This design was run with a modified .lib file in place of the original IHP SG13G2 PDK's. Gate delays, capacitances and power were changed (see the excerpt below), so these are not the results of the original IHP SG13G2. The PDK's .lef, .gds and wire RC files are unchanged.

--- src/rtl/quad_ram_arb_pkg.sv ---
// Shared types and defaults for the quad-port RAM write arbiter.
// Latency: none (declarations only).
// Backpressure: n/a.
package quad_ram_arb_pkg;

  typedef enum logic {
    ST_CLEAR = 1'b0,
    ST_RUN   = 1'b1
  } arb_state_t;

  localparam int DEF_NREQ       = 4;
  localparam int DEF_ADDR_WIDTH = 12;
  localparam int DEF_DATA_WIDTH = 32;
  localparam int DEF_DEPTH      = 4096;

  // Circular increment of a requester index in 0..n-1.
  function automatic int unsigned wrap_inc(input int unsigned v, input int unsigned n);
    return (v + 1 >= n) ? 0 : v + 1;
  endfunction

endpackage

--- src/rtl/rr_priority_pick.sv ---
// Circular first-set-bit finder: lowest set bit of mask at or after start, wrapping.
// Latency: purely combinational.
// Backpressure: n/a.
module rr_priority_pick #(
  parameter int N  = 4,
  parameter int IW = 2
) (
  input  logic [N-1:0]  mask,
  input  logic [IW-1:0] start,
  output logic          found,
  output logic [IW-1:0] idx
);

  logic [N-1:0] rot;
  logic [IW:0]  pos;

  // Rotate so bit 0 is the start requester, take the lowest set bit, map back.
  always_comb begin
    rot   = N'({mask, mask} >> start);
    found = |rot;
    pos   = '0;
    for (int j = N - 1; j >= 0; j--) begin
      if (rot[j]) pos = (IW+1)'(j);
    end
    pos = pos + {1'b0, start};
    if (pos >= (IW+1)'(N)) pos = pos - (IW+1)'(N);
    idx = pos[IW-1:0];
  end

endmodule

--- src/rtl/quad_port_ram_write_arbiter.sv ---
// Round-robin arbiter sharing RAM write ports A/B among NREQ requesters; optional
// post-reset zero-fill when QUAD_RAM_ARB_CLEAR_EN is defined.
// Latency: req_ready combinational; port registers drive the RAM the cycle after the handshake.
// Backpressure: requesters hold valid/addr/data until ready; none are ready while busy or in reset.
module quad_port_ram_write_arbiter
  import quad_ram_arb_pkg::*;
#(
  parameter int NREQ       = DEF_NREQ,
  parameter int ADDR_WIDTH = DEF_ADDR_WIDTH,
  parameter int DATA_WIDTH = DEF_DATA_WIDTH,
  parameter int DEPTH      = DEF_DEPTH
) (
  input  logic                         clk,
  input  logic                         rst_n,
  input  logic [NREQ-1:0]              req_valid,
  input  logic [NREQ*ADDR_WIDTH-1:0]   req_addr,
  input  logic [NREQ*DATA_WIDTH-1:0]   req_data,
  output logic [NREQ-1:0]              req_ready,
  output logic                         we_a,
  output logic                         we_b,
  output logic [ADDR_WIDTH-1:0]        addr_a,
  output logic [ADDR_WIDTH-1:0]        addr_b,
  output logic [DATA_WIDTH-1:0]        data_a,
  output logic [DATA_WIDTH-1:0]        data_b,
  output logic                         busy
);

  localparam int IW = $clog2(NREQ);

  if (NREQ < 2 || NREQ > 8 || DEPTH != (1 << ADDR_WIDTH)) begin : g_param_check
    $error("quad_port_ram_write_arbiter: unsupported NREQ/DEPTH/ADDR_WIDTH combination");
  end

  logic [IW-1:0]         ptr;
  logic [IW-1:0]         ptr_next;
  logic [ADDR_WIDTH-1:0] addr_of [NREQ];
  logic [DATA_WIDTH-1:0] data_of [NREQ];
  logic                  arb_en;
  logic                  found_a;
  logic                  found_b;
  logic                  grant_a;
  logic                  grant_b;
  logic [IW-1:0]         idx_a;
  logic [IW-1:0]         idx_b;
  logic [IW-1:0]         start_b;
  logic [NREQ-1:0]       mask_b;
  logic                  clear_active;
  logic [ADDR_WIDTH-1:0] clr_addr_a;
  logic [ADDR_WIDTH-1:0] clr_addr_b;

`ifdef QUAD_RAM_ARB_CLEAR_EN
  arb_state_t            state;
  arb_state_t            state_next;
  logic [ADDR_WIDTH-2:0] clr_cnt;
  logic [ADDR_WIDTH-2:0] clr_cnt_next;

  // Clear sequencer state and word-pair counter.
  always_ff @(posedge clk) begin
    if (!rst_n) begin
      state   <= ST_CLEAR;
      clr_cnt <= '0;
    end else begin
      state   <= state_next;
      clr_cnt <= clr_cnt_next;
    end
  end

  // Walk word pairs 0..DEPTH/2-1, then hand the ports to arbitration.
  always_comb begin
    state_next   = state;
    clr_cnt_next = clr_cnt;
    case (state)
      ST_CLEAR: begin
        clr_cnt_next = clr_cnt + 1'b1;
        if (clr_cnt == '1) state_next = ST_RUN;
      end
      default: state_next = ST_RUN;
    endcase
  end

  assign clear_active = (state == ST_CLEAR);
  assign clr_addr_a   = {clr_cnt, 1'b0};
  assign clr_addr_b   = {clr_cnt, 1'b1};
  assign busy         = clear_active || !rst_n;
  assign arb_en       = rst_n && !clear_active;
`else
  assign clear_active = 1'b0;
  assign clr_addr_a   = '0;
  assign clr_addr_b   = '0;
  assign busy         = 1'b0;
  assign arb_en       = rst_n;
`endif

  // Split the packed request buses into per-requester views.
  always_comb begin
    for (int i = 0; i < NREQ; i++) begin
      addr_of[i] = req_addr[i*ADDR_WIDTH +: ADDR_WIDTH];
      data_of[i] = req_data[i*DATA_WIDTH +: DATA_WIDTH];
    end
  end

  rr_priority_pick #(.N(NREQ), .IW(IW)) u_pick_a (
    .mask  (req_valid),
    .start (ptr),
    .found (found_a),
    .idx   (idx_a)
  );

  // Port B candidates: valid, and not colliding with A's address (this also drops A itself).
  always_comb begin
    start_b = IW'(wrap_inc(32'(idx_a), NREQ));
    mask_b  = '0;
    for (int i = 0; i < NREQ; i++) begin
      mask_b[i] = req_valid[i] && (addr_of[i] != addr_of[idx_a]);
    end
  end

  rr_priority_pick #(.N(NREQ), .IW(IW)) u_pick_b (
    .mask  (mask_b),
    .start (start_b),
    .found (found_b),
    .idx   (idx_b)
  );

  assign grant_a = arb_en && found_a;
  assign grant_b = grant_a && found_b;

  // Grants back to requesters and the pointer past the last winner.
  always_comb begin
    req_ready = '0;
    ptr_next  = ptr;
    if (grant_a) begin
      req_ready[idx_a] = 1'b1;
      ptr_next         = IW'(wrap_inc(32'(idx_a), NREQ));
    end
    if (grant_b) begin
      req_ready[idx_b] = 1'b1;
      ptr_next         = IW'(wrap_inc(32'(idx_b), NREQ));
    end
  end

  // Registered RAM write ports; addr/data hold when idle.
  always_ff @(posedge clk) begin
    if (!rst_n) begin
      we_a   <= 1'b0;
      we_b   <= 1'b0;
      addr_a <= '0;
      addr_b <= '0;
      data_a <= '0;
      data_b <= '0;
      ptr    <= '0;
    end else if (clear_active) begin
      we_a   <= 1'b1;
      we_b   <= 1'b1;
      addr_a <= clr_addr_a;
      addr_b <= clr_addr_b;
      data_a <= '0;
      data_b <= '0;
    end else begin
      we_a <= grant_a;
      we_b <= grant_b;
      if (grant_a) begin
        addr_a <= addr_of[idx_a];
        data_a <= data_of[idx_a];
      end
      if (grant_b) begin
        addr_b <= addr_of[idx_b];
        data_b <= data_of[idx_b];
      end
      ptr <= ptr_next;
    end
  end

endmodule
--- config.mk ---
export PLATFORM = ihp-sg13g2
export DESIGN_NAME = quad_port_ram_write_arbiter
export DESIGN_NICKNAME = d
export VERILOG_FILES = /design/src/rtl/quad_ram_arb_pkg.sv /design/src/rtl/rr_priority_pick.sv /design/src/rtl/quad_port_ram_write_arbiter.sv
export SDC_FILE = /design/constraint.sdc
export NUM_CORES = 1
export LEC_CHECK = 0
export BUFFER_PORTS_ARGS = -buffer_cell sg13g2_buf_1
export CORE_UTILIZATION = 30
export DETAILED_ROUTE_END_ITERATION = 12
export GPL_TIMING_DRIVEN = 0
export LIB_FILES = /design/modified/sg13g2_stdcell_typ_1p20V_25C.lib
export SLEW_MARGIN = 20
export SYNTH_ARGS = -nofsm -noshare
export SYNTH_HDL_FRONTEND = slang
export SYNTH_SLANG_ARGS = --single-unit
--- constraint.sdc ---
create_clock -name clk -period 1.3 [get_ports clk]
set_clock_uncertainty 0.05 [all_clocks]
set_input_delay 0.065 -clock clk [delete_from_list [all_inputs] [get_ports clk]]
set_output_delay 0.065 -clock clk [all_outputs]
set_load 0.005 [all_outputs]
--- ihp-sg13g2_excerpts/config.mk ---
# Some lines of ihp-sg13g2/config.mk
# The design's config.mk overrides what is set with ?=.
export DONT_USE_CELLS += \
sg13g2_lgcp_1 \
sg13g2_sighold \
sg13g2_slgcp_1 \
sg13g2_dfrbp_2
export IO_PLACER_V ?= Metal2
export IO_PLACER_H ?= Metal3
export MIN_ROUTING_LAYER    ?= Metal2
export MAX_ROUTING_LAYER    ?= Metal5
--- ihp-sg13g2_excerpts/tech.lef ---
# Some lines of ihp-sg13g2/lef/sg13g2_tech.lef
LAYER Metal2
  TYPE ROUTING ;
  DIRECTION VERTICAL ;
  PITCH 0.48 ;
  WIDTH 0.20 ;
END Metal2
LAYER Metal3
  TYPE ROUTING ;
  DIRECTION HORIZONTAL ;
  PITCH 0.42 ;
  WIDTH 0.20 ;
END Metal3
LAYER Metal4
  TYPE ROUTING ;
  DIRECTION VERTICAL ;
  PITCH 0.48 ;
  WIDTH 0.20 ;
END Metal4
LAYER Metal5
  TYPE ROUTING ;
  DIRECTION HORIZONTAL ;
  PITCH 0.42 ;
  WIDTH 0.20 ;
END Metal5
# Some lines of ihp-sg13g2/lef/sg13g2_stdcell.lef
SITE CoreSite
  CLASS CORE ;
  SIZE 0.48 BY 3.78 ;
END CoreSite
--- ihp-sg13g2_excerpts/setRC.tcl ---
# Some lines of ihp-sg13g2/setRC.tcl
# kohm/um and pF/um, for estimates until the routed wires are extracted.
set_layer_rc -layer Metal2 -resistance 2.53519E-03 -capacitance 1.69121E-04
set_layer_rc -layer Metal3 -resistance 1.54329E-03 -capacitance 1.82832E-04
set_layer_rc -layer Metal4 -resistance 6.31424E-04 -capacitance 1.66454E-04
set_layer_rc -layer Metal5 -resistance 6.84051E-04 -capacitance 8.57431E-05
set_wire_rc -signal -resistance 2.07259E-03 -capacitance 1.73072E-04
set_wire_rc -clock -resistance 2.48603E-03 -capacitance 1.44812E-04
--- ihp-sg13g2_excerpts/modified/cells.lib ---
/* Modified .lib (not the original IHP SG13G2 values) */
/* An excerpt, not the whole library; the values are the modified ones that the flow read. Cells:
   for some kinds of gate, the type with the most instances after synthesis (run 1). It also covers
   part of the worst setup path after layout (run 1). Delay tables are given for some arcs of that
   path, cut to the rows and columns near its slews and loads. Of an arc's conditions, only those
   that set its delay on the path are kept. The other tables are samples, cut to their first index
   points. Everything else is left out. */
/* /design/modified/sg13g2_stdcell_typ_1p20V_25C.lib (modified) */
library (sg13g2_stdcell_typ_1p20V_25C) {
  delay_model : table_lookup;
  capacitive_load_unit (1,pf);
  leakage_power_unit : "1pW";
  time_unit : "1ns";
  voltage_unit : "1V";
  nom_voltage : 1.2;
  power_lut_template (POWER_7x7ds1) {
    variable_1 : input_transition_time;
    variable_2 : total_output_net_capacitance;
  }
  lu_table_template (TIMING_DELAY_7x7ds1) {
    variable_1 : input_net_transition;
    variable_2 : total_output_net_capacitance;
  }
  power_lut_template (passive_POWER_7x1ds1) {
    variable_1 : input_transition_time;
  }
  cell (sg13g2_a21oi_1) {
    area : 9.072;
    cell_leakage_power : 149.965;
    pin (Y) {
      direction : "output";
      function : "!((A1*A2)+B1)";
      internal_power () {
        related_pin : "B1";
        rise_power (POWER_7x7ds1) {
          index_1 ("0.0186, 0.0966");
          index_2 ("0.001, 0.0234");
          values ( \
            "0.00145515, 0.00174549", \
            "0.00141658, 0.00158401" \
          );
        }
      }
    }
    pin (A1) {
      direction : "input";
      capacitance : 0.0022303;
    }
    pin (A2) {
      direction : "input";
      capacitance : 0.00225662;
    }
    pin (B1) {
      direction : "input";
      capacitance : 0.00212993;
    }
  }
  cell (sg13g2_a221oi_1) {
    area : 14.5152;
    pin (Y) {
      direction : "output";
      function : "!((A1*A2)+(B1*B2)+C1)";
      timing () {
        related_pin : "B1";
        timing_sense : negative_unate;
        timing_type : combinational;
        when : "(A1 * !A2 * B2 * !C1)";
        cell_rise (TIMING_DELAY_7x7ds1) {
          index_1 ("0.0186, 0.0966");
          index_2 ("0.001, 0.0234, 0.039");
          values ( \
            "0.056307, 0.174777, 0.255934", \
            "0.0720419, 0.19231, 0.27382" \
          );
        }
      }
    }
    pin (A1) {
      direction : "input";
      capacitance : 0.00219525;
    }
    pin (A2) {
      direction : "input";
      capacitance : 0.00222183;
    }
    pin (B1) {
      direction : "input";
      capacitance : 0.00216415;
    }
    pin (B2) {
      direction : "input";
      capacitance : 0.00223524;
    }
    pin (C1) {
      direction : "input";
      capacitance : 0.00211337;
    }
  }
  cell (sg13g2_and3_1) {
    area : 12.7008;
    cell_leakage_power : 271.325;
    pin (X) {
      direction : "output";
      function : "(A*B*C)";
      timing () {
        related_pin : "A";
        timing_sense : positive_unate;
        timing_type : combinational;
        cell_rise (TIMING_DELAY_7x7ds1) {
          index_1 ("0.0186, 0.0966");
          index_2 ("0.001, 0.0234, 0.039");
          values ( \
            "0.0692233, 0.127441, 0.161293", \
            "0.093709, 0.15232, 0.186393" \
          );
        }
      }
    }
    pin (A) {
      direction : "input";
      capacitance : 0.00225679;
    }
    pin (B) {
      direction : "input";
      capacitance : 0.00223782;
    }
    pin (C) {
      direction : "input";
      capacitance : 0.00224501;
    }
  }
  cell (sg13g2_buf_1) {
    area : 7.2576;
    cell_leakage_power : 157.753;
    pin (X) {
      direction : "output";
      function : "A";
    }
    pin (A) {
      direction : "input";
      capacitance : 0.00228602;
    }
  }
  cell (sg13g2_buf_8) {
    area : 23.5872;
    pin (X) {
      direction : "output";
      function : "A";
      timing () {
        related_pin : "A";
        timing_sense : positive_unate;
        timing_type : combinational;
        cell_rise (TIMING_DELAY_7x7ds1) {
          index_1 ("0.0186, 0.0966");
          index_2 ("0.001, 0.1872");
          values ( \
            "0.0312874, 0.0720782", \
            "0.05246, 0.0939092" \
          );
        }
      }
    }
    pin (A) {
      direction : "input";
      capacitance : 0.00865144;
    }
  }
  cell (sg13g2_dfrbpq_1) {
    area : 48.9888;
    cell_leakage_power : 837.246;
    pin (Q) {
      direction : "output";
      function : "IQ";
      timing () {
        related_pin : "CLK";
        timing_sense : non_unate;
        timing_type : rising_edge;
        cell_fall (TIMING_DELAY_7x7ds1) {
          index_1 ("0.0186, 0.0966, 0.174");
          index_2 ("0.001, 0.0234, 0.039");
          values ( \
            "0.107999, 0.146383, 0.170612", \
            "0.134326, 0.172797, 0.197122", \
            "0.152024, 0.190475, 0.214773" \
          );
        }
      }
    }
    pin (CLK) {
      direction : "input";
      capacitance : 0.00243732;
      internal_power () {
        rise_power (passive_POWER_7x1ds1) {
          index_1 ("0.0186, 0.0966");
          values ( \
            "0.00607574, 0.00586328" \
          );
        }
      }
    }
    pin (D) {
      direction : "input";
      capacitance : 0.00124927;
    }
    pin (RESET_B) {
      direction : "input";
      capacitance : 0.00447626;
    }
    ff (IQ,IQN) {
      clear : "RESET_B'";
      clocked_on : "CLK";
      next_state : "D";
    }
  }
  cell (sg13g2_inv_1) {
    area : 5.4432;
    cell_leakage_power : 67.4134;
    pin (Y) {
      direction : "output";
      function : "!(A)";
      timing () {
        related_pin : "A";
        timing_sense : negative_unate;
        timing_type : combinational;
        cell_rise (TIMING_DELAY_7x7ds1) {
          index_1 ("0.0186, 0.0966, 0.174");
          index_2 ("0.001, 0.0234, 0.039");
          values ( \
            "0.0143953, 0.0594278, 0.0896959", \
            "0.0278834, 0.0891653, 0.120639", \
            "0.0346215, 0.112721, 0.147866" \
          );
        }
      }
    }
    pin (A) {
      direction : "input";
      capacitance : 0.00200722;
    }
  }
  cell (sg13g2_mux2_1) {
    area : 18.144;
    cell_leakage_power : 354.728;
    pin (X) {
      direction : "output";
      function : "(!S*A0)+(S*A1)";
      timing () {
        related_pin : "A0";
        timing_sense : positive_unate;
        timing_type : combinational;
        cell_rise (TIMING_DELAY_7x7ds1) {
          index_1 ("0.0186, 0.0966, 0.174");
          index_2 ("0.001, 0.0234");
          values ( \
            "0.0528785, 0.100146", \
            "0.0766482, 0.124138", \
            "0.0928234, 0.140911" \
          );
        }
      }
    }
    pin (A0) {
      direction : "input";
      capacitance : 0.00230786;
    }
    pin (A1) {
      direction : "input";
      capacitance : 0.00239423;
    }
    pin (S) {
      direction : "input";
      capacitance : 0.00419176;
    }
  }
  cell (sg13g2_nand2_1) {
    area : 7.2576;
    cell_leakage_power : 117.806;
    pin (Y) {
      direction : "output";
      function : "!(A*B)";
    }
    pin (A) {
      direction : "input";
      capacitance : 0.00268391;
    }
    pin (B) {
      direction : "input";
      capacitance : 0.00276965;
    }
  }
  cell (sg13g2_nand4_1) {
    area : 10.8864;
    pin (Y) {
      direction : "output";
      function : "!(A*B*C*D)";
      timing () {
        related_pin : "C";
        timing_sense : negative_unate;
        timing_type : combinational;
        cell_fall (TIMING_DELAY_7x7ds1) {
          index_1 ("0.0186, 0.0966");
          index_2 ("0.001, 0.0234");
          values ( \
            "0.0546409, 0.177409", \
            "0.0723396, 0.1981" \
          );
        }
      }
    }
    pin (A) {
      direction : "input";
      capacitance : 0.00267006;
    }
    pin (B) {
      direction : "input";
      capacitance : 0.00279962;
    }
    pin (C) {
      direction : "input";
      capacitance : 0.00281704;
    }
    pin (D) {
      direction : "input";
      capacitance : 0.00278939;
    }
  }
  cell (sg13g2_nor2_1) {
    area : 7.2576;
    cell_leakage_power : 87.0697;
    pin (Y) {
      direction : "output";
      function : "!(A+B)";
    }
    pin (A) {
      direction : "input";
      capacitance : 0.00215888;
    }
    pin (B) {
      direction : "input";
      capacitance : 0.00207253;
    }
  }
  cell (sg13g2_nor4_2) {
    area : 21.7728;
    pin (Y) {
      direction : "output";
      function : "!(A+B+C+D)";
      timing () {
        related_pin : "A";
        timing_sense : negative_unate;
        timing_type : combinational;
        cell_rise (TIMING_DELAY_7x7ds1) {
          index_1 ("0.0186, 0.0966");
          index_2 ("0.001, 0.0468");
          values ( \
            "0.0600502, 0.208502", \
            "0.0737964, 0.222545" \
          );
        }
      }
    }
    pin (A) {
      direction : "input";
      capacitance : 0.0040888;
    }
    pin (B) {
      direction : "input";
      capacitance : 0.00405918;
    }
    pin (C) {
      direction : "input";
      capacitance : 0.00402716;
    }
    pin (D) {
      direction : "input";
      capacitance : 0.00392912;
    }
  }
  cell (sg13g2_o21ai_1) {
    area : 9.072;
    cell_leakage_power : 197.558;
    pin (Y) {
      direction : "output";
      function : "!((A1+A2)*B1)";
      timing () {
        related_pin : "A1";
        timing_sense : negative_unate;
        timing_type : combinational;
        cell_rise (TIMING_DELAY_7x7ds1) {
          index_1 ("0.0186, 0.0966");
          index_2 ("0.001, 0.0234, 0.039");
          values ( \
            "0.0374312, 0.125231, 0.185351", \
            "0.053395, 0.143378, 0.203656" \
          );
        }
      }
      internal_power () {
        related_pin : "B1";
        rise_power (POWER_7x7ds1) {
          index_1 ("0.0186, 0.0966");
          index_2 ("0.001, 0.0234, 0.039");
          values ( \
            "0.000966638, 0.00125977, 0.00125542", \
            "0.000879099, 0.00112505, 0.00114729" \
          );
        }
      }
    }
    pin (A1) {
      direction : "input";
      capacitance : 0.00236009;
    }
    pin (A2) {
      direction : "input";
      capacitance : 0.00233842;
    }
    pin (B1) {
      direction : "input";
      capacitance : 0.00224674;
    }
  }
  cell (sg13g2_or3_1) {
    area : 12.7008;
    cell_leakage_power : 241.408;
    pin (X) {
      direction : "output";
      function : "(A+B+C)";
      timing () {
        related_pin : "A";
        timing_sense : positive_unate;
        timing_type : combinational;
        cell_rise (TIMING_DELAY_7x7ds1) {
          index_1 ("0.0186, 0.0966, 0.174");
          index_2 ("0.001, 0.0234, 0.039");
          values ( \
            "0.0380883, 0.0779962, 0.103785", \
            "0.0622108, 0.102351, 0.128117", \
            "0.078611, 0.119396, 0.145139" \
          );
        }
      }
    }
    pin (A) {
      direction : "input";
      capacitance : 0.0022051;
    }
    pin (B) {
      direction : "input";
      capacitance : 0.00214849;
    }
    pin (C) {
      direction : "input";
      capacitance : 0.00204262;
    }
  }
  cell (sg13g2_tiehi) {
    area : 7.2576;
    cell_leakage_power : 81.8732;
    pin (L_HI) {
      direction : "output";
      function : "1";
    }
  }
  cell (sg13g2_xnor2_1) {
    area : 14.5152;
    cell_leakage_power : 383.691;
    pin (Y) {
      direction : "output";
      function : "!(A^B)";
      timing () {
        related_pin : "A";
        timing_sense : non_unate;
        timing_type : combinational;
        cell_rise (TIMING_DELAY_7x7ds1) {
          index_1 ("0.0186, 0.0966");
          index_2 ("0.001, 0.0234, 0.039");
          values ( \
            "0.0495005, 0.169638, 0.251476", \
            "0.0745634, 0.198911, 0.28108" \
          );
        }
      }
    }
    pin (A) {
      direction : "input";
      capacitance : 0.00410391;
    }
    pin (B) {
      direction : "input";
      capacitance : 0.00371447;
    }
  }
}
The following results are with the modified .lib, not the original.
[The excerpt's cells in the synthesized netlist (run 1)]
Instances and area
  o21ai_1: count 124, total area 1124.9 um^2
  dfrbpq_1: count 92, total area 4507.0 um^2
  a21oi_1: count 85, total area 771.1 um^2
  inv_1: count 84, total area 457.2 um^2
  nand2_1: count 81, total area 587.9 um^2
  buf_1: count 70, total area 508.0 um^2
  a221oi_1: count 64, total area 929.0 um^2
  nand4_1: count 54, total area 587.9 um^2
  and3_1: count 38, total area 482.6 um^2
  xnor2_1: count 33, total area 479.0 um^2
  nor2_1: count 22, total area 159.7 um^2
  buf_8: count 21, total area 495.3 um^2
  nor4_2: count 13, total area 283.0 um^2
  or3_1: count 8, total area 101.6 um^2
  mux2_1: count 3, total area 54.4 um^2
  tiehi: count 1, total area 7.3 um^2
  types not in the excerpt (23): count 306, total area 3327.6 um^2
  all cells: count 1099, total area 14863.6 um^2

[Cell delays on the worst setup path of the routed design (run 1)]
Extracted parasitics: loads include the wires, and delays are computed at the effective capacitance, not at the whole load.
Start of the path
  path type: reg-to-reg
  launch clock arrival: 0.1516 ns
Arcs
  dfrbpq_1: arc CLK to Q, transitions rise to fall, input wire delay 0.0000 ns, slew at the input 0.0157 ns, output load 0.0094 pF, cell delay 0.1214 ns, output arrival 0.2730 ns
  buf_8: arc A to X, transitions fall to fall, input wire delay 0.0001 ns, slew at the input 0.0264 ns, output load 0.0444 pF, cell delay 0.0455 ns, output arrival 0.3186 ns
  buf_16: arc A to X, transitions fall to fall, input wire delay 0.0011 ns, slew at the input 0.0176 ns, output load 0.0317 pF, cell delay 0.0381 ns, output arrival 0.3578 ns
  buf_16: arc A to X, transitions fall to fall, input wire delay 0.0003 ns, slew at the input 0.0121 ns, output load 0.0181 pF, cell delay 0.0353 ns, output arrival 0.3935 ns
  nor2b_1: arc B_N to Y, transitions fall to fall, input wire delay 0.0002 ns, slew at the input 0.0107 ns, output load 0.0052 pF, cell delay 0.0355 ns, output arrival 0.4292 ns
  a221oi_1: arc B1 to Y, transitions fall to rise, input wire delay 0.0000 ns, slew at the input 0.0193 ns, output load 0.0086 pF, cell delay 0.0964 ns, output arrival 0.5256 ns
  buf_2: arc A to X, transitions rise to rise, input wire delay 0.0001 ns, slew at the input 0.1000 ns, output load 0.0166 pF, cell delay 0.0665 ns, output arrival 0.5921 ns
  buf_8: arc A to X, transitions rise to rise, input wire delay 0.0002 ns, slew at the input 0.0260 ns, output load 0.0294 pF, cell delay 0.0394 ns, output arrival 0.6317 ns
  buf_16: arc A to X, transitions rise to rise, input wire delay 0.0003 ns, slew at the input 0.0154 ns, output load 0.0421 pF, cell delay 0.0347 ns, output arrival 0.6668 ns
  nor2_2: arc A to Y, transitions rise to fall, input wire delay 0.0007 ns, slew at the input 0.0133 ns, output load 0.0062 pF, cell delay 0.0151 ns, output arrival 0.6826 ns
  nor4_2: arc A to Y, transitions fall to rise, input wire delay 0.0001 ns, slew at the input 0.0122 ns, output load 0.0066 pF, cell delay 0.0770 ns, output arrival 0.7597 ns
  buf_2: arc A to X, transitions rise to rise, input wire delay 0.0000 ns, slew at the input 0.0631 ns, output load 0.0115 pF, cell delay 0.0524 ns, output arrival 0.8121 ns
  [... 6 more ...]
  nand4_1: arc C to Y, transitions rise to fall, input wire delay 0.0000 ns, slew at the input 0.0397 ns, output load 0.0125 pF, cell delay 0.1225 ns, output arrival 1.4056 ns
  buf_8: arc A to X, transitions fall to fall, input wire delay 0.0002 ns, slew at the input 0.1146 ns, output load 0.0246 pF, cell delay 0.0640 ns, output arrival 1.4698 ns
  buf_16: arc A to X, transitions fall to fall, input wire delay 0.0006 ns, slew at the input 0.0156 ns, output load 0.0205 pF, cell delay 0.0365 ns, output arrival 1.5069 ns
  buf_2: arc A to X, transitions fall to fall, input wire delay 0.0001 ns, slew at the input 0.0110 ns, output load 0.0191 pF, cell delay 0.0457 ns, output arrival 1.5526 ns
  buf_16: arc A to X, transitions fall to fall, input wire delay 0.0002 ns, slew at the input 0.0229 ns, output load 0.0191 pF, cell delay 0.0383 ns, output arrival 1.5912 ns
  buf_16: arc A to X, transitions fall to fall, input wire delay 0.0002 ns, slew at the input 0.0110 ns, output load 0.0257 pF, cell delay 0.0357 ns, output arrival 1.6271 ns
  buf_16: arc A to X, transitions fall to fall, input wire delay 0.0005 ns, slew at the input 0.0115 ns, output load 0.0965 pF, cell delay 0.0406 ns, output arrival 1.6682 ns
  buf_2: arc A to X, transitions fall to fall, input wire delay 0.0025 ns, slew at the input 0.0191 ns, output load 0.0094 pF, cell delay 0.0406 ns, output arrival 1.7114 ns
  buf_8: arc A to X, transitions fall to fall, input wire delay 0.0000 ns, slew at the input 0.0151 ns, output load 0.0294 pF, cell delay 0.0398 ns, output arrival 1.7512 ns
  buf_8: arc A to X, transitions fall to fall, input wire delay 0.0006 ns, slew at the input 0.0144 ns, output load 0.0520 pF, cell delay 0.0440 ns, output arrival 1.7958 ns
  nand3_1: arc B to Y, transitions fall to rise, input wire delay 0.0007 ns, slew at the input 0.0188 ns, output load 0.0087 pF, cell delay 0.0354 ns, output arrival 1.8320 ns
  nand4_1: arc A to Y, transitions rise to fall, input wire delay 0.0001 ns, slew at the input 0.0374 ns, output load 0.0078 pF, cell delay 0.0814 ns, output arrival 1.9134 ns
End of the path
  arrival: 1.9136 ns
  required time: 1.3185 ns
  path slack: -0.5950 ns

The following results are with the modified .lib, not the original.
==> summary.txt, run 1 <==
Placed design
  – Detailed Place HPWL: 50,900 um
  – Input/output buffers: 272
  – Gpl congestion: 0.549

Global route
  – Initial antenna violation count: 0
  – Via count of the first global-routing pass: 11,500
  – Metal3 Track Usage GR: 0.206
  – Total Routing Usage GR: 0.126
  – First-pass GRT wire length: 92,600 um
  – GR Metal4 Demand/Resource: 0.0154
  – Global Route Metal2 Usage: 0.292
  – Most used routing layer: Metal2
  – Largest net degree at the start of global routing: 17
  – Global-route congestion overflow total: 0

Min path
  – Class of the worst hold path: in2reg

Floorplan
  – Die boundary width: 258 um
  – Well Taps: 0
  – Total number of placement rows: 58
  – Die Y: 258 um
  – Die ar.: 66,400 um2
  – I/O pin count: 277
  – Initial Utilization: 0.305
  – Core footprint: 48,700 um2

Clock network
  – CTS root buf: buf_8
  – Number of buffers on the longest clock path: 2
  – Clk sinks: 92
  – Number of H-tree levels: 4
  – Clock-pin slew reported for the worst setup and hold paths after clock tree synthesis: 0.02 ns
  – CTS buffer count: 17
  – Clock tree from TritonCTS: done
  – Clock insertion delay at the later pin of the skew report: 0.16 ns

Worst setup path
  – Worst Setup Start Kind: flip-flop
  – Most prevalent standard cell on the critical path: buf_16
  – Highest fanout seen on the critical path: 8
  – Endpoint class of the critical path: flip-flop
  – Family with the most delay on the worst path: buffers and inverters
  – Critical path's largest stage delay: 0.16 ns
  – Critical Path AT: 1.91 ns
  – Count of buffer and inverter cells on the critical path: 17
  – Data required, critical path: 1.32 ns
  – Critical setup path kind: reg2reg
  – Slowest stage cell on the critical path: and4_2

STA
  – F_max: 0.528 GHz
  – Total of endpoints with negative setup slack in the final report: 52
  – Final Critical Period: 1.90 ns
  – Number of failing hold endpoints at the final stage: 0
  – Total Negative Setup Slacks: -27.05 ns
  – Normalized max-slew margin: 0.932
  – Worst-Margin Slew: 0.170 ns
  – Pins over their slew limit: 0
  – Worst setup slack after layout: -0.595 ns
  – Max-fanout violation count: 1
  – Fin crit share: 1.46
  – Setup repair after global routing missed its margin: yes

Detailed routing
  – Final wirelength: 67,100 um
  – Metal2 WL: 29,900 um
  – Total iterations of the first detailed-routing run: 5
  – Avg Vias per Cell: 6.53
  – Count of unresolved DRC violations after routing: 0
  – Metal3 layer wire length in the routed design: 30,100 um
  – Vias after detailed routing: 12,000
  – Detailed-routed wire length on Metal4: 6710 um
  – Number of nets with antenna violations after detailed routing: 0
  – Iter 0 DRT Violations: 1,133
  – Post-detailed-route wirelength per cell: 36.5 um

Run status
  – Status: finished, violations left
  – Violated checks: fanout limit, setup timing

Power
  – Clock share of power: 0.230
  – PD cells: 445 nW/um2
  – Sequential cell fraction of total power: 0.261
  – Maximum VDD drop: 8850 uV
  – Cell-internal power: 6.49 mW
  – Final Total Pwr: 10.6 mW
  – Pleak: 2500 nW
  – Sw frac: 0.386
  – Share of total power in combinational logic: 0.509
  – Net Switching: 4.08 mW

Flow run
  – Maximum Capacitance Violations: 0

Yosys
  – Most used flip-flop cell after synthesis: dfrbpq_1
  – Yosys reg bits: 92
  – Sequential area share after synthesis: 0.303
  – Average cell area after synthesis: 13.5 um2
  – Summed instance area of the synthesized netlist: 14,900 um2
  – Count of synthesis-stage warnings from yosys: 1
  – Number of distinct library cells after synthesis: 39
  – Cells after Synth: 1,099

Layout
  – Nets@finish: 2,021
  – Layout overhead on the synthesized area: 59.7%
  – Final Util: 0.487
  – Proportion of layout cells with a drive suffix above 1: 0.130
  – # diodes: 0
## logic make-up (layout without fill, tap and decap cells)
kind of cell,after synthesis,in the layout,share of synthesized area
buffers and inverters,217,868,0.130
XOR/XNOR,35,35,0.0342
other,2,93,0.000977
AND/OR/NAND/NOR,410,410,0.287
multiplexers,3,3,0.00366
flip-flops,92,92,0.303
AO/OA/AOI/OAI,340,340,0.242
## stage by stage
step | cell area (um2) | worst slack (ns) | hold WS (ns) | instances
after floorplan | 15600 | -0.0802 | 0.0884 | 1190
after global placement | 17600 | -0.460 | 0.131 | 1462
after detailed placement | 18400 | -0.932 | 0.134 | 1564
after CTS | 23100 | -0.557 | 0.0000922 | 1808
after global routing | 23700 | -0.697 | 0.00113 | 1841
final | 23700 | -0.595 | 0.00656 | 1841
## worst paths after layout
check	slack, ns	from	to	cells after the start
worst max-delay path	-0.60	ptr[1]	data_b[12]	29
worst min-delay path	0.007	req_data[127]	data_b[31]	3
worst max register to register	-0.60	ptr[1]	data_b[12]	29
worst min register to register	0.15	data_a[6]	data_a[6]	2
## cell usage in the layout, fill, tap and decap left out, types with 2 or more instances in the layout
master	n
a21o_1	17
a21oi_1	83
a21oi_2	4
a221oi_1	64
a22oi_1	48
and2_1	23
and3_1	38
and4_1	5
buf_1	440
buf_16	42
buf_2	95
buf_4	21
buf_8	40
dfrbpq_1	91
dlygate4sd3_1	144
inv_1	82
inv_2	3
mux2_1	3
nand2_1	81
nand2_2	2
nand2b_2	3
nand3_1	52
nand3b_1	57
nand4_1	54
nor2_1	22
nor2_2	3
nor2b_1	3
nor2b_2	3
nor3_1	12
nor3_2	4
nor4_1	16
nor4_2	17
o21ai_1	124
or2_1	5
or3_1	8
tiehi	92
xnor2_1	33
xor2_1	2
## state kept, by name, summed over array words and instances, names as in the netlist
signal  cells
addr_b     12
data_a     32
addr_a     12
we_a        1
ptr         2
data_b     32
we_b        1
## area by class of cell
| class | instances | area [um2] |
|---|---|---|
| multi-input cells | 788 | 8510 |
| flip-flops and latches | 92 | 4510 |
| inverters | 86 | 479 |
| plain buffers | 131 | 1770 |
| clock buffers | 21 | 786 |
| repair buffers | 630 | 7000 |
| tie cells | 93 | 675 |
| fillers | 2853 | 25000 |
## cells in the mapped netlist (2+ instances only)
cell type / count / area [um2]
inv_1: 84 / 457
a21oi_2: 2 / 29.0
and2_1: 23 / 209
nor4_2: 13 / 283
a221oi_1: 64 / 929
nor2b_1: 5 / 45.4
or3_1: 8 / 102
xor2_1: 2 / 29.0
dfrbpq_1: 92 / 4510
a21oi_1: 85 / 771
o21ai_1: 124 / 1120
nand2b_2: 2 / 29.0
nor3_1: 16 / 145
a21o_1: 17 / 216
buf_1: 70 / 508
nand2b_1: 2 / 18.1
buf_2: 30 / 272
and4_1: 6 / 87.1
nor4_1: 20 / 218
nor2_1: 22 / 160
nand2_2: 2 / 21.8
nand3_1: 52 / 472
buf_8: 21 / 495
or2_1: 5 / 45.4
nor2_2: 3 / 32.7
and3_1: 38 / 483
mux2_1: 3 / 54.4
nand2_1: 81 / 588
xnor2_1: 33 / 479
nand3b_1: 57 / 724
a22oi_1: 48 / 521
buf_4: 9 / 131
nand4_1: 54 / 588
## repair_timing
action | in CTS | in global routing
setup buffers | 92 | 27
pin swaps | 77 | 40
endpoints found under the hold margin | 59 | 12
hold buffers | 132 | 13
endpoints found under the setup margin | 56 | 61
resized for setup | 171 | 48
## tightest hold or removal path, cell delays in order
cell and delay (ns):
buf_1 0.04, nand3b_1 0.03, nand4_1 0.05
## power by group through the flow
| stage | Sequential [mW] | Combinational [mW] | Clock (mW) |
|---|---|---|---|
| after floorplan | 2.73 | 1.96 | 0 |
| after global placement | 2.74 | 3.41 | 0 |
| after detailed placement | 2.76 | 3.72 | 0 |
| after CTS | 2.75 | 4.98 | 2.48 |
| after global routing | 2.80 | 5.76 | 2.58 |
| final | 2.76 | 5.38 | 2.43 |
## layer usage
metal   vias to the layer above  share of wire
Metal1                     5482              -
Metal2                     5569           0.45
Metal3                      925           0.45
Metal4                       49           0.10
Metal5                        -         0.0055
Note: power is estimated with default switching activity, not from simulation.
==> run 2: changes to the inputs <==
--- a/config.mk
+++ b/config.mk
@@ -5,7 +5,7 @@
 export SDC_FILE = /design/constraint.sdc
 export NUM_CORES = 1
 export LEC_CHECK = 0
-export BUFFER_PORTS_ARGS = -buffer_cell sg13g2_buf_1
+export BUFFER_PORTS_ARGS = -buffer_cell sg13g2_buf_2
 export CORE_UTILIZATION = 30
 export DETAILED_ROUTE_END_ITERATION = 12
 export GPL_TIMING_DRIVEN = 0
The following results are with the modified .lib, not the original.
==> summary.txt, run 2 (same netlist as run 1, synthesis figures left out) <==
Worst setup path
  – Most prevalent standard cell on the critical path: buf_8
  – Critical path's largest stage delay: 0.14 ns (-0.02 ns)
  – Data required, critical path: 1.31 ns (about the same)
  – Slowest stage cell on the critical path: dfrbpq_2
  – Critical setup path kind: reg2reg
  – Startpoint of the most critical register-to-register path: ptr[0]
  – Crit. Startpoint: ptr[0]
  – Critical Path AT: 1.97 ns (+0.06 ns)
  – Endpoint class of the critical path: flip-flop
  – Worst Setup Start Kind: flip-flop
  – Highest fanout seen on the critical path: 8 (unchanged)

Flow run
  – Maximum Capacitance Violations: 0 (unchanged)

Detailed routing
  – Final wirelength: 69,100 um (+2.9%)
  – Count of unresolved DRC violations after routing: 0 (unchanged)
  – Total iterations of the first detailed-routing run: 5 (unchanged)
  – Metal3 layer wire length in the routed design: 30,700 um (+1.8%)
  – Post-detailed-route wirelength per cell: 36.7 um (+0.70%)
  – Vias after detailed routing: 12,500 (+3.6%)
  – Avg Vias per Cell: 6.62 (+1.4%)
  – Iter 0 DRT Violations: 1,166 (+2.9%)
  – Metal2 WL: 30,300 um (+1.4%)
  – Detailed-routed wire length on Metal4: 7810 um (+16%)
  – Number of nets with antenna violations after detailed routing: 0 (unchanged)

STA
  – F_max: 0.510 GHz (-3.4%)
  – Final Critical Period: 1.96 ns (+0.0670 ns)
  – Pins over their slew limit: 0 (unchanged)
  – Total of endpoints with negative setup slack in the final report: 52 (unchanged)
  – Fin crit share: 1.51 (+0.0515)
  – Setup repair after global routing missed its margin: yes
  – Max-fanout violation count: 1 (unchanged)
  – Worst-Margin Slew: 0.177 ns (+0.00661 ns)
  – Normalized max-slew margin: 0.929 (-0.00264)
  – Total Negative Setup Slacks: -30.25 ns (-3.20 ns)
  – Worst setup slack after layout: -0.662 ns (-0.0670 ns)
  – Number of failing hold endpoints at the final stage: 0 (unchanged)

Layout
  – Proportion of layout cells with a drive suffix above 1: 0.271 (+0.141)
  – # diodes: 0 (unchanged)
  – Layout overhead on the synthesized area: 66.0%
  – Nets@finish: 2,062 (+2.0%)
  – Fin area: 24,700 um2 (+4.0%)
  – Largest regs: data_a (32), data_b (32)
  – Most frequent cells in the layout: 362 x buf_2, 200 x buf_1, 157 x dlygate4sd3_1
  – Most common cell after layout, fill and taps aside: buf_2

Clock network
  – Clock insertion delay at the later pin of the skew report: 0.15 ns (about the same)
  – CTS buffer count: 17 (unchanged)
  – Clock tree from TritonCTS: done
  – Number of H-tree levels: 4 (unchanged)
  – Clock-pin slew reported for the worst setup and hold paths after clock tree synthesis: 0.02 ns (about the same)
  – Clk sinks: 92 (unchanged)
  – CTS root buf: buf_8
  – Number of buffers on the longest clock path: 2 (unchanged)

Run status
  – Violated checks: fanout limit, setup timing
  – Status: finished, violations left

Floorplan
  – Die ar.: 66,400 um2 (unchanged)
  – Core footprint: 48,700 um2 (unchanged)
  – Die boundary width: 258 um (unchanged)
  – Initial Utilization: 0.305 (unchanged)
  – Total number of placement rows: 58 (unchanged)
  – I/O pin count: 277 (unchanged)
  – Die Y: 258 um (unchanged)
  – Well Taps: 0 (unchanged)

Placed design
  – Input/output buffers: 272 (unchanged)
  – Gpl congestion: 0.543 (-1.2%)
  – Detailed Place HPWL: 51,100 um (+0.44%)
  – Worst setup slack before clock tree synthesis: -0.936 ns (-0.00384 ns)
  – Placed standard-cell area: 18,800 um2 (+2.7%)

Power
  – Sw frac: 0.387 (about the same)
  – Net Switching: 4.22 mW (+3.3%)
  – Sequential cell fraction of total power: 0.254 (-0.007)
  – Maximum VDD drop: 9480 uV (+7.2%)
  – Cell-internal power: 6.69 mW (+3.2%)
  – Clock share of power: 0.223 (-0.007)
  – Pleak: 2450 nW (-2.1%)
  – PD cells: 442 nW/um2 (-0.70%)
  – Share of total power in combinational logic: 0.523 (+0.014)

Global route
  – Initial antenna violation count: 0 (unchanged)
  – Global-route congestion overflow total: 0 (unchanged)
  – Total Routing Usage GR: 0.132 (+0.00626)
  – First-pass GRT wire length: 97,400 um (+5.2%)
  – Largest net degree at the start of global routing: 17 (unchanged)
  – Via count of the first global-routing pass: 12,200 (+5.7%)

Min path
  – Hold path start: req_addr[19]
  – Class of the worst hold path: in2reg
run 2: changes by cell type in the layout (fill, tap and decap cells not counted), moves of 3 or more:
| cell | change |
|---|---|
| nor2_2 | +3 |
| buf_4 | -4 |
| buf_8 | +6 |
| buf_2 | +267 |
| nor2_1 | -3 |
| dlygate4sd3_1 | +13 |
| buf_1 | -240 |
run 2: worst paths after layout:
path	slack (ns)	depth (start not counted)	endpoint
hold / removal	0.01	3	addr_b[7]
hold reg to reg	0.15	2	data_a[5]
setup / recovery	-0.66	29	data_b[16]
setup reg to reg	-0.66	29	data_b[16]
run 2: area by class of cell:
cell class / instances / area (um2)
Fill cell: 2815 / 24000
Sequential cell: 92 / 4510
Tie cell: 93 / 675
Buffer: 127 / 1680
Multi-Input combinational cell: 788 / 8520
Inverter: 86 / 483
Timing Repair Buffer: 675 / 8020
Clock buffer: 21 / 786
run 2: power by group through the flow:
stage	Sequential, mW	Clock (mW)	Combinational [mW]
CTS	2.76	2.47	5.20
global route	2.81	2.57	6.09
floorplan	2.73	0	1.96
global placement	2.75	0	3.55
finish	2.77	2.44	5.71
detailed placement	2.76	0	3.86
run 2: per-layer routing:
metal | part of all wire | global-route usage | vias to the layer above
Metal1 | - | - | 5570
Metal2 | 0.44 | 0.306 | 5723
Metal3 | 0.44 | 0.214 | 1102
Metal4 | 0.11 | 0.0207 | 64
Metal5 | 0.0040 | 0 | -
run 2: repair_timing:
item                                    4_1_cts  5_1_grt
endpoints found under the setup margin       55       60
gates resized for setup                     144       83
hold endpoints to repair                     67        5
pin swaps                                    80       61
setup buffers                               146       43
hold buffers                                152        5
run 2: critical path, delay by kind of cell, from the launching register on:
family | cells | cell delay [ns]
DFF | 1 | 0.14
and+or+nand+nor | 9 | 0.70
buffers and inverters | 17 | 0.78
xor gates and xnor gates | 1 | 0.09
AOI/OAI and AO/OA | 2 | 0.13
run 2: per-stage QoR:
stage | std cells | util | total power, mW | hold WS, ns
final | 1882 | 0.506 | 10.9 | 0.0138
after global routing | 1882 | 0.506 | 11.5 | 0.00664
after CTS | 1879 | 0.495 | 10.4 | 0.000188
after detailed placement | 1564 | 0.387 | 6.62 | 0.134
after global placement | 1462 | 0.372 | 6.29 | 0.130
after floorplan | 1190 | - | 4.69 | 0.0884
==> run 3: changes to the inputs <==
--- a/config.mk
+++ b/config.mk
@@ -5,11 +5,13 @@
 export SDC_FILE = /design/constraint.sdc
 export NUM_CORES = 1
 export LEC_CHECK = 0
-export BUFFER_PORTS_ARGS = -buffer_cell sg13g2_buf_2
+export CAP_MARGIN = 20
 export CORE_UTILIZATION = 30
 export DETAILED_ROUTE_END_ITERATION = 12
+export DONT_BUFFER_PORTS = 1
 export GPL_TIMING_DRIVEN = 0
 export LIB_FILES = /design/modified/sg13g2_stdcell_typ_1p20V_25C.lib
+export REMOVE_ABC_BUFFERS = 1
 export SLEW_MARGIN = 20
 export SYNTH_ARGS = -nofsm -noshare
 export SYNTH_HDL_FRONTEND = slang
The following results are with the modified .lib, not the original.
==> summary.txt, run 3 (same netlist as run 1, synthesis figures left out) <==
Clock network
  – Clock insertion delay at the later pin of the skew report: 0.16 ns (about the same)
  – Number of buffers on the longest clock path: 2 (unchanged)
  – Clock-pin slew reported for the worst setup and hold paths after clock tree synthesis: 0.02 ns (about the same)
  – CTS root buf: buf_8
  – Clock tree from TritonCTS: done
  – CTS buffer count: 17 (unchanged)
  – Clk sinks: 92 (unchanged)
  – Number of H-tree levels: 4 (unchanged)

Floorplan
  – Die ar.: 66,400 um2 (unchanged)
  – Total number of placement rows: 58 (unchanged)
  – Initial Utilization: 0.305 (unchanged)
  – Well Taps: 0 (unchanged)
  – I/O pin count: 277 (unchanged)
  – Die boundary width: 258 um (unchanged)
  – Die Y: 258 um (unchanged)
  – Core footprint: 48,700 um2 (unchanged)

STA
  – F_max: 0.545 GHz (+7.0%)
  – Final Critical Period: 1.83 ns (-0.128 ns)
  – Pins over their slew limit: 0 (unchanged)
  – Normalized max-slew margin: 0.904 (-0.0255)
  – Setup repair after global routing missed its margin: yes
  – Worst-Margin Slew: 0.241 ns (+0.0640 ns)
  – Number of failing hold endpoints at the final stage: 0 (unchanged)
  – Fin crit share: 1.41 (-0.0985)
  – Worst hold slack after final layout: 0.0110 ns (-0.00279 ns)
  – Worst setup slack after layout: -0.534 ns (+0.128 ns)
  – Max-fanout violation count: 1 (unchanged)
  – Total of endpoints with negative setup slack in the final report: 51 (-1.9%)

Detailed routing
  – Final wirelength: 70,100 um (+1.5%)
  – Total iterations of the first detailed-routing run: 5 (unchanged)
  – Detailed-routed wire length on Metal4: 9320 um (+19%)
  – Avg Vias per Cell: 7.44 (+12%)
  – Metal2 WL: 29,300 um (-3.2%)
  – Post-detailed-route wirelength per cell: 43.7 um (+19%)
  – Top routing layer in use: Metal5
  – Metal3 layer wire length in the routed design: 30,400 um (-1.0%)
  – Iter 0 DRT Violations: 1,355 (+16%)
  – Number of nets with antenna violations after detailed routing: 0 (unchanged)
  – Vias after detailed routing: 11,900 (-4.2%)
  – Count of unresolved DRC violations after routing: 0 (unchanged)

Global route
  – Via count of the first global-routing pass: 10,600 (-13%)
  – Initial antenna violation count: 3 (+3)
  – First-pass GRT wire length: 93,300 um (-4.2%)
  – Global-route congestion overflow total: 0 (unchanged)
  – Total Routing Usage GR: 0.130 (-0.00284)
  – Largest net degree at the start of global routing: 47 (+30)

Layout
  – Sequential cell area: 4510 um2 (unchanged)
  – Most frequent cells in the layout: 223 x dlygate4sd3_1, 150 x buf_1, 124 x o21ai_1
  – Proportion of layout cells with a drive suffix above 1: 0.131 (-0.140)
  – Fillcell total: 2,717 (-3.5%)
  – Layout Cells excl Fill: 1,604 (-15%)
  – Nets@finish: 1,778 (-14%)
  – Most common cell after layout, fill and taps aside: dlygate4sd3_1
  – Layout overhead on the synthesized area: 55.1%
  – Largest regs: data_a (32), data_b (32)
  – Final Util: 0.473 (-0.0332)
  – Footprint of the multi-input gates: 8520 um2 (unchanged)

Power
  – PD cells: 457 nW/um2 (+3.4%)
  – Maximum VDD drop: 20,500 uV (+120%)
  – Pleak: 2620 nW (+6.8%)

Worst setup path
  – Worst Setup Start Kind: flip-flop
  – Critical setup path kind: reg2reg
  – Worst reg2reg setup slack: -0.53 ns (+0.13 ns)
  – Startpoint of the most critical register-to-register path: ptr[0]
  – Worst setup path endpoint: data_b[21]
  – Crit. Startpoint: ptr[0]
  – Highest fanout seen on the critical path: 7 (-1)
  – Data required, critical path: 1.31 ns (about the same)
  – Endpoint of the lowest-slack register-to-register path: data_b[21]
  – Endpoint class of the critical path: flip-flop
  – Reg2Reg Depth: 21 (-28%)
  – Critical Path AT: 1.85 ns (-0.12 ns)

Min path
  – Class of the worst hold path: in2reg

Placed design
  – Detailed Place HPWL: 46,700 um (-8.6%)
  – Number of placed instances, taps included: 1,225 (-22%)
  – Input/output buffers: 0 (-100%)
  – Gpl congestion: 0.550 (+1.3%)

Flow run
  – Maximum Capacitance Violations: 0 (unchanged)

Run status
  – Status: finished, violations left
  – Violated checks: fanout limit, setup timing
## run 3: changes by cell type in the layout (fill, tap and decap cells not counted), moves of 6 or more
cell,change
antennanp,+6
buf_1,-50
buf_16,+11
buf_2,-314
buf_4,+9
buf_8,-6
dlygate4sd3_1,+66
## run 3: layer usage
layer / GRT usage / vias to the layer above
Metal3: 0.211 / 1275
Metal1: - / 5007
Metal5: 0.00126 / -
Metal4: 0.0222 / 126
Metal2: 0.294 / 5523
## run 3: layout make-up
class / instances / share of cell area
Multi-Input combinational cell: 788 / 0.369
Clock buffer: 21 / 0.0341
Timing Repair Buffer: 518 / 0.350
Antenna cell: 6 / 0.00142
Inverter: 86 / 0.0208
Sequential cell: 92 / 0.196
Tie cell: 93 / 0.0293
## run 3: timing repair
| action | 4_1_cts | 5_1_grt |
|---|---|---|
| setup buffers | 84 | 48 |
| gates resized for setup | 273 | 53 |
| pin swaps | 157 | 71 |
| endpoints found under the hold margin | 90 | 19 |
| endpoints found under the setup margin | 67 | 62 |
| hold buffers | 203 | 20 |
## run 3: worst max-delay path, cell delays in order, from the launching register on
cell	delay, ns
dfrbpq_2	0.13
buf_8	0.04
nand2b_2	0.07
nand3_1	0.11
buf_1	0.09
a221oi_1	0.12
nor3_1	0.05
mux2_1	0.10
and4_1	0.14
buf_2	0.05
nand4_1	0.12
buf_1	0.06
buf_2	0.04
nand4_1	0.03
nand3_1	0.09
buf_4	0.07
buf_8	0.05
buf_8	0.04
buf_4	0.05
and3_1	0.06
o21ai_1	0.08
nand4_1	0.10
## run 3: worst min path at each step
stage                             from         end  cells after the start
after CTS                 req_addr[25]   addr_b[1]                      4
after global routing      req_addr[25]   addr_b[1]                      4
after detailed placement         rst_n   data_a[3]                      2
after floorplan                  rst_n   data_a[0]                      2
after global placement           rst_n  data_a[18]                      2
final                     req_addr[25]   addr_b[1]                      4
## run 3: power by group
| group | switching [mW] | total (mW) | internal [mW] |
|---|---|---|---|
| Clock | 1.04 | 2.50 | 1.45 |
| Combinational | 2.63 | 5.09 | 2.46 |
| Sequential | 0.395 | 2.96 | 2.56 |
| Total | 4.07 | 10.5 | 6.47 |
## run 3: stage by stage
step           total power [mW]  worst slack [ns]  cell area, um2  TNS [ns]
5_1_grt                    11.0            -0.590           23100    -26.89
3_5_place_dp               5.70             -1.15           15300    -51.29
2_1_floorplan              4.27             -1.51           14100    -73.35
4_1_cts                    9.82            -0.439           21800    -18.92
6_report                   10.5            -0.534           23100    -23.64
3_3_place_gp               5.35             -3.76           14100   -214.30
